[src/rtl/ivs_cfg_arb_if.sv]
// Requester handshake and AHB-lite master bundle for the config-space arbiter.
// The master modport is the arbiter's view; slave is the requester/slave side.
interface ivs_cfg_arb_if;
    logic        req0_vld;
    logic        req0_wr;
    logic [11:0] req0_addr;
    logic [31:0] req0_wdata;
    logic        req0_ack;
    logic        req0_done;
    logic        req1_vld;
    logic        req1_wr;
    logic [11:0] req1_addr;
    logic [31:0] req1_wdata;
    logic        req1_ack;
    logic        req1_done;
    logic [31:0] rsp_rdata;
    logic        rsp_err;
    logic        hsel;
    logic [1:0]  htrans;
    logic        hwrite;
    logic [31:0] haddr;
    logic [31:0] hwdata;
    logic [2:0]  hsize;
    logic [2:0]  hburst;
    logic [3:0]  hprot;
    logic        hready_in;
    logic        hready;
    logic [31:0] hrdata;

    modport master (
        input  req0_vld, req0_wr, req0_addr, req0_wdata,
        input  req1_vld, req1_wr, req1_addr, req1_wdata,
        output req0_ack, req0_done, req1_ack, req1_done,
        output rsp_rdata, rsp_err,
        output hsel, htrans, hwrite, haddr, hwdata, hsize, hburst, hprot, hready_in,
        input  hready, hrdata
    );

    modport slave (
        output req0_vld, req0_wr, req0_addr, req0_wdata,
        output req1_vld, req1_wr, req1_addr, req1_wdata,
        input  req0_ack, req0_done, req1_ack, req1_done,
        input  rsp_rdata, rsp_err,
        input  hsel, htrans, hwrite, haddr, hwdata, hsize, hburst, hprot, hready_in,
        output hready, hrdata
    );
endinterface

[src/rtl/ivs_cfg_arb.sv]
// Two-requester round-robin arbiter issuing single AHB-lite config transfers.
// Define IVS_CFG_ARB_TIMEOUT_EN to abort a stalled data phase after TO_CYC cycles.
module ivs_cfg_arb #(
    parameter int TO_CYC = 16
) (
    input  logic          hclk,
    input  logic          hrst,
    ivs_cfg_arb_if.master bus
);
    typedef enum logic [1:0] {IDLE, ADDR, DATA} state_t;

    state_t      state_q, state_d;
    logic        last_q;
    logic        gnt_q, gnt_d;
    logic        wr_q;
    logic [9:0]  addr_q;
    logic [31:0] wdata_q;
    logic        done0_q, done1_q;
    logic [31:0] rdata_q;
    logic        any_vld;
    logic        fin;
    logic        to_hit;

    assign any_vld = bus.req0_vld | bus.req1_vld;
    // Tie goes to whoever did not win last; otherwise the lone requester wins.
    assign gnt_d   = (bus.req0_vld && bus.req1_vld) ? ~last_q : bus.req1_vld;
    assign fin     = (state_q == DATA) && (bus.hready || to_hit);

`ifdef IVS_CFG_ARB_TIMEOUT_EN
    localparam int CNT_W = $clog2(TO_CYC + 1);
    logic [CNT_W-1:0] to_cnt_q;
    logic             err_q;

    always_ff @(posedge hclk) begin
        if (hrst) begin
            to_cnt_q <= '0;
            err_q    <= 1'b0;
        end else begin
            if (state_q == ADDR)
                to_cnt_q <= '0;
            else if (state_q == DATA && !bus.hready)
                to_cnt_q <= to_cnt_q + CNT_W'(1);
            if (fin)
                err_q <= to_hit;
        end
    end

    // hready on the limit cycle keeps the transfer a normal completion.
    assign to_hit      = (state_q == DATA) && !bus.hready && (to_cnt_q == CNT_W'(TO_CYC - 1));
    assign bus.rsp_err = err_q;
`else
    assign to_hit      = 1'b0;
    assign bus.rsp_err = 1'b0;
`endif

    always_ff @(posedge hclk) begin
        if (hrst) begin
            state_q <= IDLE;
            last_q  <= 1'b1;
            gnt_q   <= 1'b0;
            wr_q    <= 1'b0;
            addr_q  <= '0;
            wdata_q <= '0;
            done0_q <= 1'b0;
            done1_q <= 1'b0;
            rdata_q <= '0;
        end else begin
            state_q <= state_d;
            done0_q <= fin && !gnt_q;
            done1_q <= fin && gnt_q;
            if (state_q == IDLE && any_vld) begin
                gnt_q   <= gnt_d;
                last_q  <= gnt_d;
                wr_q    <= gnt_d ? bus.req1_wr : bus.req0_wr;
                addr_q  <= gnt_d ? bus.req1_addr[11:2] : bus.req0_addr[11:2];
                if (gnt_d)
                    wdata_q <= bus.req1_wr ? bus.req1_wdata : '0;
                else
                    wdata_q <= bus.req0_wr ? bus.req0_wdata : '0;
            end
            if (fin)
                rdata_q <= (wr_q || to_hit) ? '0 : bus.hrdata;
        end
    end

    always_comb begin
        state_d      = state_q;
        bus.hsel     = 1'b0;
        bus.htrans   = 2'b00;
        bus.hwrite   = 1'b0;
        bus.haddr    = '0;
        bus.hsize    = 3'b000;
        bus.hburst   = 3'b000;
        bus.hprot    = 4'b0000;
        bus.hwdata   = '0;
        bus.req0_ack = 1'b0;
        bus.req1_ack = 1'b0;
        case (state_q)
            IDLE: begin
                if (any_vld)
                    state_d = ADDR;
            end
            ADDR: begin
                state_d      = DATA;
                bus.hsel     = 1'b1;
                bus.htrans   = 2'b10;
                bus.hwrite   = wr_q;
                bus.haddr    = {20'b0, addr_q, 2'b00};
                bus.hsize    = 3'b010;
                bus.hprot    = 4'b0011;
                bus.req0_ack = !gnt_q;
                bus.req1_ack = gnt_q;
            end
            DATA: begin
                bus.hwdata = wdata_q;
                if (bus.hready || to_hit)
                    state_d = IDLE;
            end
            default: state_d = IDLE;
        endcase
    end

    assign bus.hready_in = 1'b1;
    assign bus.req0_done = done0_q;
    assign bus.req1_done = done1_q;
    assign bus.rsp_rdata = rdata_q;
endmodule

[src/flat_wrapper.sv]
// flat-port wrapper written by rule: the top's interface ports become plain ports
module ivs_cfg_arb_flat 
#(
    parameter int TO_CYC = 16
)
  (hclk, hrst, bus_req0_vld, bus_req0_wr, bus_req0_addr, bus_req0_wdata, bus_req1_vld, bus_req1_wr, bus_req1_addr, bus_req1_wdata, bus_req0_ack, bus_req0_done, bus_req1_ack, bus_req1_done, bus_rsp_rdata, bus_rsp_err, bus_hsel, bus_htrans, bus_hwrite, bus_haddr, bus_hwdata, bus_hsize, bus_hburst, bus_hprot, bus_hready_in, bus_hready, bus_hrdata);
  ivs_cfg_arb_if bus_i ();
  input  logic hclk;
  input  logic hrst;
  input wire logic [$bits(bus_i.req0_vld)-1:0] bus_req0_vld;
  input wire logic [$bits(bus_i.req0_wr)-1:0] bus_req0_wr;
  input wire logic [$bits(bus_i.req0_addr)-1:0] bus_req0_addr;
  input wire logic [$bits(bus_i.req0_wdata)-1:0] bus_req0_wdata;
  input wire logic [$bits(bus_i.req1_vld)-1:0] bus_req1_vld;
  input wire logic [$bits(bus_i.req1_wr)-1:0] bus_req1_wr;
  input wire logic [$bits(bus_i.req1_addr)-1:0] bus_req1_addr;
  input wire logic [$bits(bus_i.req1_wdata)-1:0] bus_req1_wdata;
  output wire logic [$bits(bus_i.req0_ack)-1:0] bus_req0_ack;
  output wire logic [$bits(bus_i.req0_done)-1:0] bus_req0_done;
  output wire logic [$bits(bus_i.req1_ack)-1:0] bus_req1_ack;
  output wire logic [$bits(bus_i.req1_done)-1:0] bus_req1_done;
  output wire logic [$bits(bus_i.rsp_rdata)-1:0] bus_rsp_rdata;
  output wire logic [$bits(bus_i.rsp_err)-1:0] bus_rsp_err;
  output wire logic [$bits(bus_i.hsel)-1:0] bus_hsel;
  output wire logic [$bits(bus_i.htrans)-1:0] bus_htrans;
  output wire logic [$bits(bus_i.hwrite)-1:0] bus_hwrite;
  output wire logic [$bits(bus_i.haddr)-1:0] bus_haddr;
  output wire logic [$bits(bus_i.hwdata)-1:0] bus_hwdata;
  output wire logic [$bits(bus_i.hsize)-1:0] bus_hsize;
  output wire logic [$bits(bus_i.hburst)-1:0] bus_hburst;
  output wire logic [$bits(bus_i.hprot)-1:0] bus_hprot;
  output wire logic [$bits(bus_i.hready_in)-1:0] bus_hready_in;
  input wire logic [$bits(bus_i.hready)-1:0] bus_hready;
  input wire logic [$bits(bus_i.hrdata)-1:0] bus_hrdata;
  assign bus_i.req0_vld = bus_req0_vld;
  assign bus_i.req0_wr = bus_req0_wr;
  assign bus_i.req0_addr = bus_req0_addr;
  assign bus_i.req0_wdata = bus_req0_wdata;
  assign bus_i.req1_vld = bus_req1_vld;
  assign bus_i.req1_wr = bus_req1_wr;
  assign bus_i.req1_addr = bus_req1_addr;
  assign bus_i.req1_wdata = bus_req1_wdata;
  assign bus_req0_ack = bus_i.req0_ack;
  assign bus_req0_done = bus_i.req0_done;
  assign bus_req1_ack = bus_i.req1_ack;
  assign bus_req1_done = bus_i.req1_done;
  assign bus_rsp_rdata = bus_i.rsp_rdata;
  assign bus_rsp_err = bus_i.rsp_err;
  assign bus_hsel = bus_i.hsel;
  assign bus_htrans = bus_i.htrans;
  assign bus_hwrite = bus_i.hwrite;
  assign bus_haddr = bus_i.haddr;
  assign bus_hwdata = bus_i.hwdata;
  assign bus_hsize = bus_i.hsize;
  assign bus_hburst = bus_i.hburst;
  assign bus_hprot = bus_i.hprot;
  assign bus_hready_in = bus_i.hready_in;
  assign bus_i.hready = bus_hready;
  assign bus_i.hrdata = bus_hrdata;
  ivs_cfg_arb #(.TO_CYC(TO_CYC)) u_core (.hclk(hclk), .hrst(hrst), .bus(bus_i));
endmodule
[config.mk]
export PLATFORM = ihp-sg13g2
export DESIGN_NAME = ivs_cfg_arb_flat
export DESIGN_NICKNAME = d
export VERILOG_FILES = /design/src/rtl/ivs_cfg_arb_if.sv /design/src/rtl/ivs_cfg_arb.sv /design/src/flat_wrapper.sv
export SDC_FILE = /design/constraint.sdc
export NUM_CORES = 1
export LEC_CHECK = 0
export ABC_CLOCK_PERIOD_IN_PS = 1140
export BUFFER_PORTS_ARGS = -buffer_cell sg13g2_buf_2
export CELL_PAD_IN_SITES_DETAIL_PLACEMENT = 0
export CELL_PAD_IN_SITES_GLOBAL_PLACEMENT = 1
export CORE_MARGIN = 22
export CORE_UTILIZATION = 34
export CTS_CLUSTER_SIZE = 6
export DETAILED_ROUTE_END_ITERATION = 16
export PLACE_DENSITY = 0.81
export SLEW_MARGIN = 30
export SYNTH_ARGS = -nofsm -noshare
export SYNTH_HDL_FRONTEND = slang
export SYNTH_SLANG_ARGS = --single-unit
[constraint.sdc]
create_clock -name hclk -period 1.14 [get_ports hclk]
set_clock_uncertainty 0.05 [all_clocks]
set_input_delay 0.057 -clock hclk [delete_from_list [all_inputs] [get_ports hclk]]
set_output_delay 0.057 -clock hclk [all_outputs]
set_load 0.005 [all_outputs]
**Yosys cells after proc, flatten, opt, wreduce, memory -nomap -nowiden**

Index checks and enable logic that the tools add are counted.

- Register bits after elaboration: 81
- Input bits: 127
- Output and inout port bits: 116
- Word-level logic and storage cells: 42

- Equality and inequality tests: 4
- Mux-type cells: 19
- Bitwise logic cells: 2
- Reductions and logical operators: 8

Operators with widths:

| cell | number |
|---|---|
| two-way mux 32 bit | 5 |
| two-way mux 12 bit | 1 |
| two-way mux 10 bit | 1 |
| two-way mux 2 bit | 5 |
| two-way mux 1 bit | 6 |
| one-hot mux 2 bit (3 select lines) | 1 |
| logical AND 1 bit | 5 |
| equality test 2 x 1 -> 1 bit (second input constant) | 1 |
| equality test 2 bit (second input constant) | 1 |
| logical NOT 2 bit | 1 |
| != test 2 x 1 -> 1 bit (second input constant) | 1 |
| != test 2 bit (second input constant) | 1 |
| AND reduction 2 bit | 1 |
| logical NOT 1 bit | 1 |
| inverter 1 bit | 1 |
| bitwise OR 1 bit | 1 |

**Logic depth before layout (Yosys ltp)**

Gate-level depths: netlist (run 1).

- Depth after elaboration: 3
- Mapped depth: 8
- Gate-level depth less buffers: 4

**Least setup slack after synthesis (run 1)**

Ideal clock, no wire load.

- Kind: reg-to-reg
- Start: reg u_core.state_q[0]
- End: reg u_core.rdata_q[0], in the netlist u_core.bus.rsp_rdata[0]
- Setup time: 0.118 ns
- Arrival: 0.799 ns
- Required time: 0.972 ns
- Slack: 0.173 ns
- Stages on the path, launching flop included: 7
- Path buffers: 2
- Period minus slack after synthesis: 0.967 ns
- Cells stage by stage: dfrbpq_1 -> nand3b_1 -> and2_1 -> buf_4 -> buf_4 -> a22oi_1 -> inv_1

- Longest elaborated chain between the ends: 2

Ends and longest elaborated chain:

| what | RTL line | source |
|---|---|---|
| start, declared | ivs_cfg_arb.sv:12 | `state_t state_q, state_d;` |
| start signal, assigned | ivs_cfg_arb.sv:68 | `state_q <= state_d;` |
| equality test 2 bit | ivs_cfg_arb.sv:27 | `assign fin = (state_q == DATA) && (bus.hready \|\| to_hit);` |
| logical AND 1 bit | ivs_cfg_arb.sv:27 |  |
| end signal, assigned | ivs_cfg_arb.sv:82 | `rdata_q <= (wr_q \|\| to_hit) ? '0 : bus.hrdata;` |
| end, declared | ivs_cfg_arb.sv:19 | `logic [31:0] rdata_q;` |

Every way passes these cells.
A chain may end at the register's enable or synchronous reset.

**Worst setup path after layout (run 1)**

- Start: in bus_req1_vld
- End: reg u_core.wdata_q[8]

- Longest elaborated chain between the ends: 3
- Elaborated cells on any way between the ends: 5
- Those cells by class: mux: 2; bitwise: 1; reduce/logical: 2

Ends and longest elaborated chain:

| what | RTL line | source |
|---|---|---|
| start, declared | flat_wrapper.sv:14 | `input wire logic [$bits(bus_i.req1_vld)-1:0] bus_req1_vld;` |
| logical AND 1 bit | ivs_cfg_arb.sv:26 | `assign gnt_d = (bus.req0_vld && bus.req1_vld) ? ~last_q : bus.req1_vld;` |
| two-way mux 1 bit | ivs_cfg_arb.sv:26 |  |
| two-way mux 32 bit | ivs_cfg_arb.sv:76 | `if (gnt_d)` |
| end signal, assigned | ivs_cfg_arb.sv:77 | `wdata_q <= bus.req1_wr ? bus.req1_wdata : '0;` |
| end signal, assigned | ivs_cfg_arb.sv:79 | `wdata_q <= bus.req0_wr ? bus.req0_wdata : '0;` |
| end, declared | ivs_cfg_arb.sv:17 | `logic [31:0] wdata_q;` |

Several ways; a longest one is shown, not always the timed one.

==> run_summary.xml, run 1 <==
<?xml version="1.0" encoding="UTF-8"?>
<metrics>
  <group name="floorplan">
    <metric name="core-area" unit="sq um">20800</metric>
    <metric name="die_w" unit="microns">189</metric>
    <metric name="num_io_pins" unit="">243</metric>
    <metric name="tapCellCount" unit="">0</metric>
    <metric name="row_count" unit="">38</metric>
    <metric name="fp.dieArea" unit="sq um">35800</metric>
    <metric name="floorplan.die.height" unit="microns">189</metric>
    <metric name="floorplan.initialDensity" unit="%">34.4</metric>
  </group>
  <group name="timing">
    <metric name="worst_pin_slew" unit="ps">174</metric>
    <metric name="final_max_slew_viol_count" unit="">0</metric>
    <metric name="min_period_over_period" unit="%">96.9</metric>
    <metric name="drv_fanout" unit="">1</metric>
    <metric name="final_worst_path_setup_slack" unit="ps">35.7</metric>
    <metric name="timing.max_slew.rel_slack" unit="%">93.0</metric>
    <metric name="final.min_clock_period" unit="ps">1100</metric>
    <metric name="finalSetupViolCount" unit="">0</metric>
    <metric name="max_freq" unit="MHz">906</metric>
    <metric name="timing_hold_violations_final" unit="">0</metric>
    <metric name="rsz0062_at_grt" unit="">yes</metric>
    <metric name="hold-worst-slack" unit="ps">26.3</metric>
  </group>
  <group name="power_and_ir_drop">
    <metric name="internal-power" unit="W">0.00686</metric>
    <metric name="clock_power_share" unit="%">37.2</metric>
    <metric name="vdd_drop_max" unit="mV">17.9</metric>
    <metric name="power.density" unit="nW/um^2">659</metric>
    <metric name="leakagePower" unit="nW">621</metric>
    <metric name="power.combinational.fraction" unit="%">12.9</metric>
    <metric name="power_frac_seq" unit="%">49.9</metric>
    <metric name="netSwitchingPower" unit="W">0.00153</metric>
    <metric name="power.switching_fraction" unit="%">18.3</metric>
  </group>
  <group name="place">
    <metric name="place.port_buffers" unit="">206</metric>
    <metric name="finalWeightedCongestion" unit="">0.608</metric>
    <metric name="detailedPlacementHpwl" unit="microns">17300</metric>
    <metric name="placed_cell_area" unit="sq um">9750</metric>
    <metric name="pre_cts_slack" unit="ps">26.9</metric>
  </group>
  <group name="global_route">
    <metric name="antenna_found_initial" unit="">0</metric>
    <metric name="grt_max_degree" unit="">17</metric>
    <metric name="grt_remaining_overflow" unit="">0</metric>
    <metric name="grt_util_all_layers" unit="%">9.05</metric>
    <metric name="grt_pass1_vias" unit="">4707</metric>
    <metric name="grt_pass1_wl" unit="microns">35400</metric>
  </group>
  <group name="outcome">
    <metric name="failing_checks" unit="">max-fanout violations</metric>
    <metric name="run_status" unit="">finished, violations left</metric>
  </group>
  <group name="clocking">
    <metric name="number_of_h_tree_branching_levels" unit="">4</metric>
    <metric name="clock-sinks" unit="">81</metric>
    <metric name="library_cell_used_as_clock_root_buffer" unit="">sg13g2_buf_8</metric>
    <metric name="maximum_clock_path_buffer_count" unit="">2</metric>
    <metric name="clk_pin_slew_worst_paths" unit="ps">30</metric>
    <metric name="clock_buffer_count_from_cts" unit="">17</metric>
    <metric name="cts_tree" unit="">built</metric>
    <metric name="worst_skew_pair.late_latency" unit="ps">290</metric>
  </group>
  <group name="critical_path">
    <metric name="crit_chain" unit="">dlygate4sd3_1 -&gt; buf_2 -&gt; and3_1 -&gt; buf_1 -&gt; buf_1 -&gt; a22oi_1 -&gt; a21oi_1</metric>
    <metric name="critPathRequiredTime" unit="ps">1260</metric>
    <metric name="worst_r2r_path_depth" unit="">6</metric>
    <metric name="worstPathMaxFanout" unit="">8</metric>
    <metric name="timing.critical_path.slowest_stage_cell" unit="">sg13g2_dlygate4sd3_1</metric>
    <metric name="worst_r2r_endpoint" unit="">u_core.wdata_q[0]$_SDFFE_PP0P_</metric>
    <metric name="startpoint_type_of_the_worst_setup_path" unit="">primary input</metric>
    <metric name="crit_path_end_kind" unit="">flop</metric>
    <metric name="worst-endpoint-arrival" unit="ps">1230</metric>
    <metric name="ff2ff_setup_slack" unit="ps">40</metric>
    <metric name="worstSetupEndpoint" unit="">u_core.wdata_q[8]$_SDFFE_PP0P_</metric>
    <metric name="reg2reg_from" unit="">u_core.state_q[1]$_SDFFE_PP0P_</metric>
    <metric name="worst_setup_path_startpoint" unit="">bus_req1_vld</metric>
    <metric name="cpMostUsedCell" unit="">sg13g2_buf_1</metric>
    <metric name="worst_path_max_stage_delay" unit="ps">350</metric>
    <metric name="type_of_the_worst_setup_path" unit="">primary input to flop</metric>
  </group>
  <group name="hold_path">
    <metric name="timing.hold.worst_path_depth" unit="">4</metric>
    <metric name="hp-class" unit="">primary input to flop</metric>
  </group>
  <group name="job">
    <metric name="number_of_max_capacitance_violations_reported" unit="">0</metric>
  </group>
  <group name="yosys">
    <metric name="synthTopCellsByCount" unit="">sg13g2_dfrbpq_1, sg13g2_a22oi_1, sg13g2_buf_1, sg13g2_o21ai_1, sg13g2_a21oi_1</metric>
    <metric name="synth.most_common_cell" unit="">sg13g2_dfrbpq_1</metric>
    <metric name="synth_cell_type_count" unit="">24</metric>
    <metric name="synth.top_cells.by_area" unit="">sg13g2_dfrbpq_1, sg13g2_a22oi_1, sg13g2_o21ai_1</metric>
    <metric name="avg_synthesized_cell_area" unit="sq um">16.5</metric>
    <metric name="synthFlopType" unit="">sg13g2_dfrbpq_1</metric>
    <metric name="post_synth_instance_area" unit="sq um">7160</metric>
    <metric name="synth_top_cell_area_share" unit="%">55.5</metric>
    <metric name="synth_cells" unit="">433</metric>
    <metric name="yosys.area.top_type" unit="">sg13g2_dfrbpq_1</metric>
    <metric name="yosys_warnings" unit="">1</metric>
    <metric name="synth_seq_cells" unit="">81</metric>
    <metric name="synth-seq-area-share" unit="%">55.5</metric>
  </group>
  <group name="drt">
    <metric name="drtIter0Drc" unit="">370</metric>
    <metric name="detailedRoute.firstPassIterationCount" unit="">5</metric>
    <metric name="detail_route.drc_violations" unit="">0</metric>
    <metric name="via_per_inst" unit="">5.20</metric>
    <metric name="detail_route.wirelength" unit="microns">24200</metric>
    <metric name="ant_nets" unit="">0</metric>
    <metric name="drt-wirelength-per-cell" unit="microns">26.9</metric>
    <metric name="vias" unit="">4679</metric>
  </group>
  <group name="final_layout">
    <metric name="post-route-util" unit="%">61.2</metric>
    <metric name="fin_area" unit="sq um">12700</metric>
    <metric name="share_of_final_layout_standard_cells_stronger_than_drive_strength_1" unit="%">28.9</metric>
    <metric name="ant_diodes" unit="">0</metric>
    <metric name="syn2layout_area_growth" unit="%">78.0</metric>
    <metric name="fin_nets" unit="">1014</metric>
    <metric name="layout.filler_cells" unit="">1076</metric>
  </group>
</metrics>
==> worst max-delay path: cells and delay by family <==
family	cells	cell delay [ps]
and+or+nand+nor	1	150
AOI/OAI and AO/OA	2	210
buffers and inverters	4	810
==> cell type report <==
class	count	area, sq um	share of cell area, %
inverter	32	176	1.38
clock inverter	15	81.6	0.641
tie	113	820	6.44
multi-input combinational	246	2410	18.9
timing repair buffer	396	4530	35.6
sequential	81	3970	31.2
clock buffer	17	749	5.88
==> timing repair <==
action,4_1_cts,5_1_grt
setup buffers,4,3
pin swaps,0,2
hold buffers,119,0
hold endpoints to repair,79,0
setup endpoints to repair,50,88
resized for setup,11,14
==> kinds of logic (layout without fill, tap and decap cells) <==
| kind of cell | Yosys count | after routing | synth area share [%] |
|---|---|---|---|
| flip-flops | 81 | 81 | 55.5 |
| other | 2 | 113 | 0.203 |
| buffers and inverters | 104 | 460 | 11.0 |
| AO/OA/AOI/OAI | 173 | 173 | 24.0 |
| AND/OR/NAND/NOR | 73 | 73 | 9.36 |
==> layer usage <==
layer,up-vias,GRT usage [%],wire length (microns)
Metal3,187,11.7,8670
Metal1,2342,-,-
Metal4,2,0.476,1380
Metal5,-,0,7
Metal2,2148,25.8,14100
==> sequential cells by signal (all words and copies together) (netlist names) <==
name and count:
u_core.wdata_q 32, u_core.gnt_q 1, u_core.wr_q 1, u_core.last_q 1, u_core.state_q 2, u_core.bus.req1_done 1, u_core.bus.rsp_rdata 32, u_core.addr_q 10
u_core.bus.req0_done 1
==> power by group through the flow <==
| stage | registers, W | logic, W | clock network, W |
|---|---|---|---|
| floorplan | 0.00420 | 0.000424 | 0 |
| detailed placement | 0.00422 | 0.000742 | 0 |
| finish | 0.00419 | 0.00108 | 0.00312 |
| global route | 0.00420 | 0.00119 | 0.00331 |
| global placement | 0.00421 | 0.000726 | 0 |
| CTS | 0.00419 | 0.00101 | 0.00319 |
==> placed cells by master, fill, tap and decap left out, drive strengths merged, types with 5 or more instances in the layout <==
| cell | synthesis | final |
|---|---|---|
| dfrbpq | 81 | 81 |
| buf | 72 | 294 |
| dlygate4sd3 | 0 | 119 |
| nand2 | 7 | 7 |
| nor2 | 5 | 5 |
| a22oi | 61 | 61 |
| a21o | 10 | 10 |
| inv | 32 | 47 |
| tielo | 1 | 31 |
| o21ai | 53 | 53 |
| a21oi | 49 | 49 |
| and2 | 46 | 46 |
| tiehi | 1 | 82 |
==> per-stage QoR <==
| stage | std cells | total power (W) | setup TNS (ps) |
|---|---|---|---|
| after floorplan | 544 | 0.00462 | 0 |
| after global placement | 742 | 0.00494 | 0 |
| after detailed placement | 742 | 0.00496 | 0 |
| after CTS | 897 | 0.00839 | -2.20 |
| after global routing | 900 | 0.00870 | -62.6 |
| final | 900 | 0.00839 | 0 |
==> worst min-delay path by stage <==
stage,endpoint,startpoint
2_1_floorplan,u_core.bus.rsp_rdata[0]$_SDFFE_PP0P_,bus_hrdata[0]
3_3_place_gp,u_core.bus.rsp_rdata[13]$_SDFFE_PP0P_,bus_hrdata[13]
3_5_place_dp,u_core.bus.rsp_rdata[8]$_SDFFE_PP0P_,bus_hrdata[8]
4_1_cts,u_core.state_q[0]$_SDFFE_PP0P_,bus_req0_vld
5_1_grt,u_core.last_q$_SDFFE_PP1P_,bus_req0_vld
6_report,u_core.last_q$_SDFFE_PP1P_,bus_req0_vld
Note: power is estimated with default switching activity, not from simulation.
==> run 2, diff against run 1 <==
SETUP_SLACK_MARGIN = 0.15   (was not set)
==> run_summary.xml, run 2 (synthesis results as in run 1) <==
<?xml version="1.0" encoding="UTF-8"?>
<metrics>
  <group name="drt">
    <metric name="detailedRoute.firstPassIterationCount" unit="">5</metric>
    <metric name="ant_nets" unit="">0</metric>
    <metric name="detail_route.wirelength" unit="microns">25300</metric>
    <metric name="metal4_length" unit="microns">1390</metric>
    <metric name="drtIter0Drc" unit="">385</metric>
    <metric name="detail_route.drc_violations" unit="">0</metric>
    <metric name="detail_route.wirelength.metal2" unit="microns">15000</metric>
    <metric name="drt-wirelength-per-cell" unit="microns">27.7</metric>
    <metric name="top_signal_layer_used" unit="">Metal5</metric>
    <metric name="via_per_inst" unit="">5.27</metric>
    <metric name="routed_wire_length_on_metal3" unit="microns">8880</metric>
    <metric name="vias" unit="">4823</metric>
  </group>
  <group name="final_layout">
    <metric name="seq_area" unit="sq um">3970</metric>
    <metric name="multi_input_comb_area" unit="sq um">2450</metric>
    <metric name="share_of_final_layout_standard_cells_stronger_than_drive_strength_1" unit="%">32.9</metric>
    <metric name="fin_nets" unit="">1030</metric>
    <metric name="ant_diodes" unit="">0</metric>
    <metric name="post-route-util" unit="%">64.6</metric>
    <metric name="layout.filler_cells" unit="">1001</metric>
    <metric name="most-common-layout-cells" unit="">sg13g2_buf_2, sg13g2_dlygate4sd3_1, sg13g2_tiehi, sg13g2_dfrbpq_1, sg13g2_a22oi_1</metric>
    <metric name="most_common_cell_after_layout_fill_and_taps_aside" unit="">sg13g2_buf_2</metric>
    <metric name="syn2layout_area_growth" unit="%">87.8</metric>
  </group>
  <group name="floorplan">
    <metric name="floorplan.initialDensity" unit="%">34.4</metric>
    <metric name="core-area" unit="sq um">20800</metric>
    <metric name="num_io_pins" unit="">243</metric>
    <metric name="floorplan.die.height" unit="microns">189</metric>
    <metric name="row_count" unit="">38</metric>
    <metric name="die_w" unit="microns">189</metric>
    <metric name="tapCellCount" unit="">0</metric>
    <metric name="fp.dieArea" unit="sq um">35800</metric>
  </group>
  <group name="timing">
    <metric name="rsz0062_at_grt" unit="">yes</metric>
    <metric name="min_period_over_period" unit="%">96.6</metric>
    <metric name="max_freq" unit="MHz">908</metric>
    <metric name="final_worst_path_setup_slack" unit="ps">38.9</metric>
    <metric name="timing_hold_violations_final" unit="">0</metric>
    <metric name="final_max_slew_viol_count" unit="">0</metric>
    <metric name="final.min_clock_period" unit="ps">1100</metric>
    <metric name="finalSetupViolCount" unit="">0</metric>
    <metric name="drv_fanout" unit="">1</metric>
    <metric name="timing.max_slew.rel_slack" unit="%">93.0</metric>
    <metric name="worst_pin_slew" unit="ps">176</metric>
  </group>
  <group name="clocking">
    <metric name="maximum_clock_path_buffer_count" unit="">2</metric>
    <metric name="clk_pin_slew_worst_paths" unit="ps">30</metric>
    <metric name="clock_buffer_count_from_cts" unit="">17</metric>
    <metric name="worst_skew_pair.late_latency" unit="ps">300</metric>
    <metric name="clock-sinks" unit="">81</metric>
    <metric name="library_cell_used_as_clock_root_buffer" unit="">sg13g2_buf_8</metric>
    <metric name="number_of_h_tree_branching_levels" unit="">4</metric>
    <metric name="cts_tree" unit="">built</metric>
  </group>
  <group name="hold_path">
    <metric name="worst_hold_startpoint" unit="">bus_hready</metric>
    <metric name="hp-class" unit="">primary input to flop</metric>
    <metric name="holdPathEnd" unit="">u_core.bus.req1_done$_SDFF_PP0_</metric>
    <metric name="timing.hold.worst_path_depth" unit="">3</metric>
  </group>
  <group name="job">
    <metric name="number_of_max_capacitance_violations_reported" unit="">0</metric>
  </group>
  <group name="outcome">
    <metric name="run_status" unit="">finished, violations left</metric>
    <metric name="failing_checks" unit="">max-fanout violations</metric>
  </group>
  <group name="place">
    <metric name="place.port_buffers" unit="">206</metric>
    <metric name="finalWeightedCongestion" unit="">0.608</metric>
    <metric name="detailedPlacementHpwl" unit="microns">17300</metric>
    <metric name="pre_cts_slack" unit="ps">26.9</metric>
  </group>
  <group name="global_route">
    <metric name="grt_pass1_wl" unit="microns">36300</metric>
    <metric name="grt_max_degree" unit="">17</metric>
    <metric name="grt_remaining_overflow" unit="">0</metric>
    <metric name="grt_pass1_vias" unit="">4773</metric>
    <metric name="grt_util_all_layers" unit="%">9.29</metric>
    <metric name="antenna_found_initial" unit="">0</metric>
  </group>
  <group name="critical_path">
    <metric name="type_of_the_worst_setup_path" unit="">flop to primary output</metric>
    <metric name="worstPathMaxFanout" unit="">8</metric>
    <metric name="cpMostUsedCell" unit="">sg13g2_buf_2</metric>
    <metric name="worst_path_max_stage_delay" unit="ps">200</metric>
    <metric name="worst-endpoint-arrival" unit="ps">990</metric>
    <metric name="worst_r2r_endpoint" unit="">u_core.wdata_q[0]$_SDFFE_PP0P_</metric>
    <metric name="reg2reg_from" unit="">u_core.state_q[0]$_SDFFE_PP0P_</metric>
    <metric name="startpoint_type_of_the_worst_setup_path" unit="">flop</metric>
    <metric name="timing.critical_path.slowest_stage_cell" unit="">sg13g2_dfrbpq_2</metric>
    <metric name="critPathRequiredTime" unit="ps">1030</metric>
    <metric name="crit_chain" unit="">nor2b_2 -&gt; buf_2 -&gt; buf_8 -&gt; and2_1 -&gt; buf_2</metric>
    <metric name="crit_path_end_kind" unit="">primary output</metric>
    <metric name="ff2ff_setup_slack" unit="ps">60</metric>
    <metric name="worst_r2r_path_depth" unit="">7</metric>
  </group>
  <group name="power_and_ir_drop">
    <metric name="leakagePower" unit="nW">604</metric>
    <metric name="power.density" unit="nW/um^2">640</metric>
    <metric name="vdd_drop_max" unit="mV">13.8</metric>
    <metric name="design_power_total" unit="W">0.00860</metric>
  </group>
</metrics>
[run 2: routing by layer]
metal | vias up | GRT usage, %
Metal1 | 2373 | -
Metal2 | 2242 | 26.8
Metal3 | 202 | 11.8
Metal4 | 6 | 0.326
Metal5 | - | 0
[run 2: worst max path at each step]
| stage | start | slack [ps] | endpoint |
|---|---|---|---|
| global route | u_core.state_q[1]$_SDFFE_PP0P_ | -2 | bus_hwdata[2] |
| finish | u_core.state_q[1]$_SDFFE_PP0P_ | 40 | bus_hwdata[29] |
| floorplan | u_core.state_q[0]$_SDFFE_PP0P_ | 170 | u_core.bus.rsp_rdata[0]$_SDFFE_PP0P_ |
| CTS | u_core.state_q[0]$_SDFFE_PP0P_ | 20 | bus_haddr[4] |
| detailed placement | u_core.state_q[0]$_SDFFE_PP0P_ | 30 | u_core.bus.rsp_rdata[12]$_SDFFE_PP0P_ |
| global placement | u_core.state_q[0]$_SDFFE_PP0P_ | 50 | u_core.bus.rsp_rdata[12]$_SDFFE_PP0P_ |
[run 2: cell type report]
class | instances | area share, %
Timing Repair Buffer | 412 | 38.6
Multi-Input combinational cell | 246 | 18.2
Sequential cell | 81 | 29.5
Clock buffer | 17 | 5.57
Tie cell | 113 | 6.10
Clock inverter | 15 | 0.607
Inverter | 32 | 1.31
[run 2: through the flow]
step	instance area [sq um]	instances	hold WS, ps	setup TNS, ps
3_3_place_gp	9750	742	183	0
5_1_grt	13400	916	13.7	-2.94
2_1_floorplan	7960	544	118	0
3_5_place_dp	9750	742	187	0
4_1_cts	12900	910	4.31	0
6_report	13400	916	5.35	0
[run 2: repair_timing]
action / CTS / global route
gates resized for setup: 50 / 63
setup buffers: 16 / 6
pin swaps: 37 / 28
endpoints found under the setup margin: 121 / 124
hold buffers: 120 / 0
endpoints found under the hold margin: 80 / 0
[run 2: critical path: cells and delay by family, from the launching register on]
family / cells / cell delay [ps]
buffers and inverters: 3 / 280
and+or+nand+nor: 2 / 230
DFF: 1 / 200
[run 2: report_power, final]
| part | total, W | switching, W | internal (W) |
|---|---|---|---|
| combinational | 0.00128 | 0.000518 | 0.000758 |
| sequential | 0.00419 | 0.0000749 | 0.00412 |
| clock | 0.00313 | 0.000993 | 0.00214 |
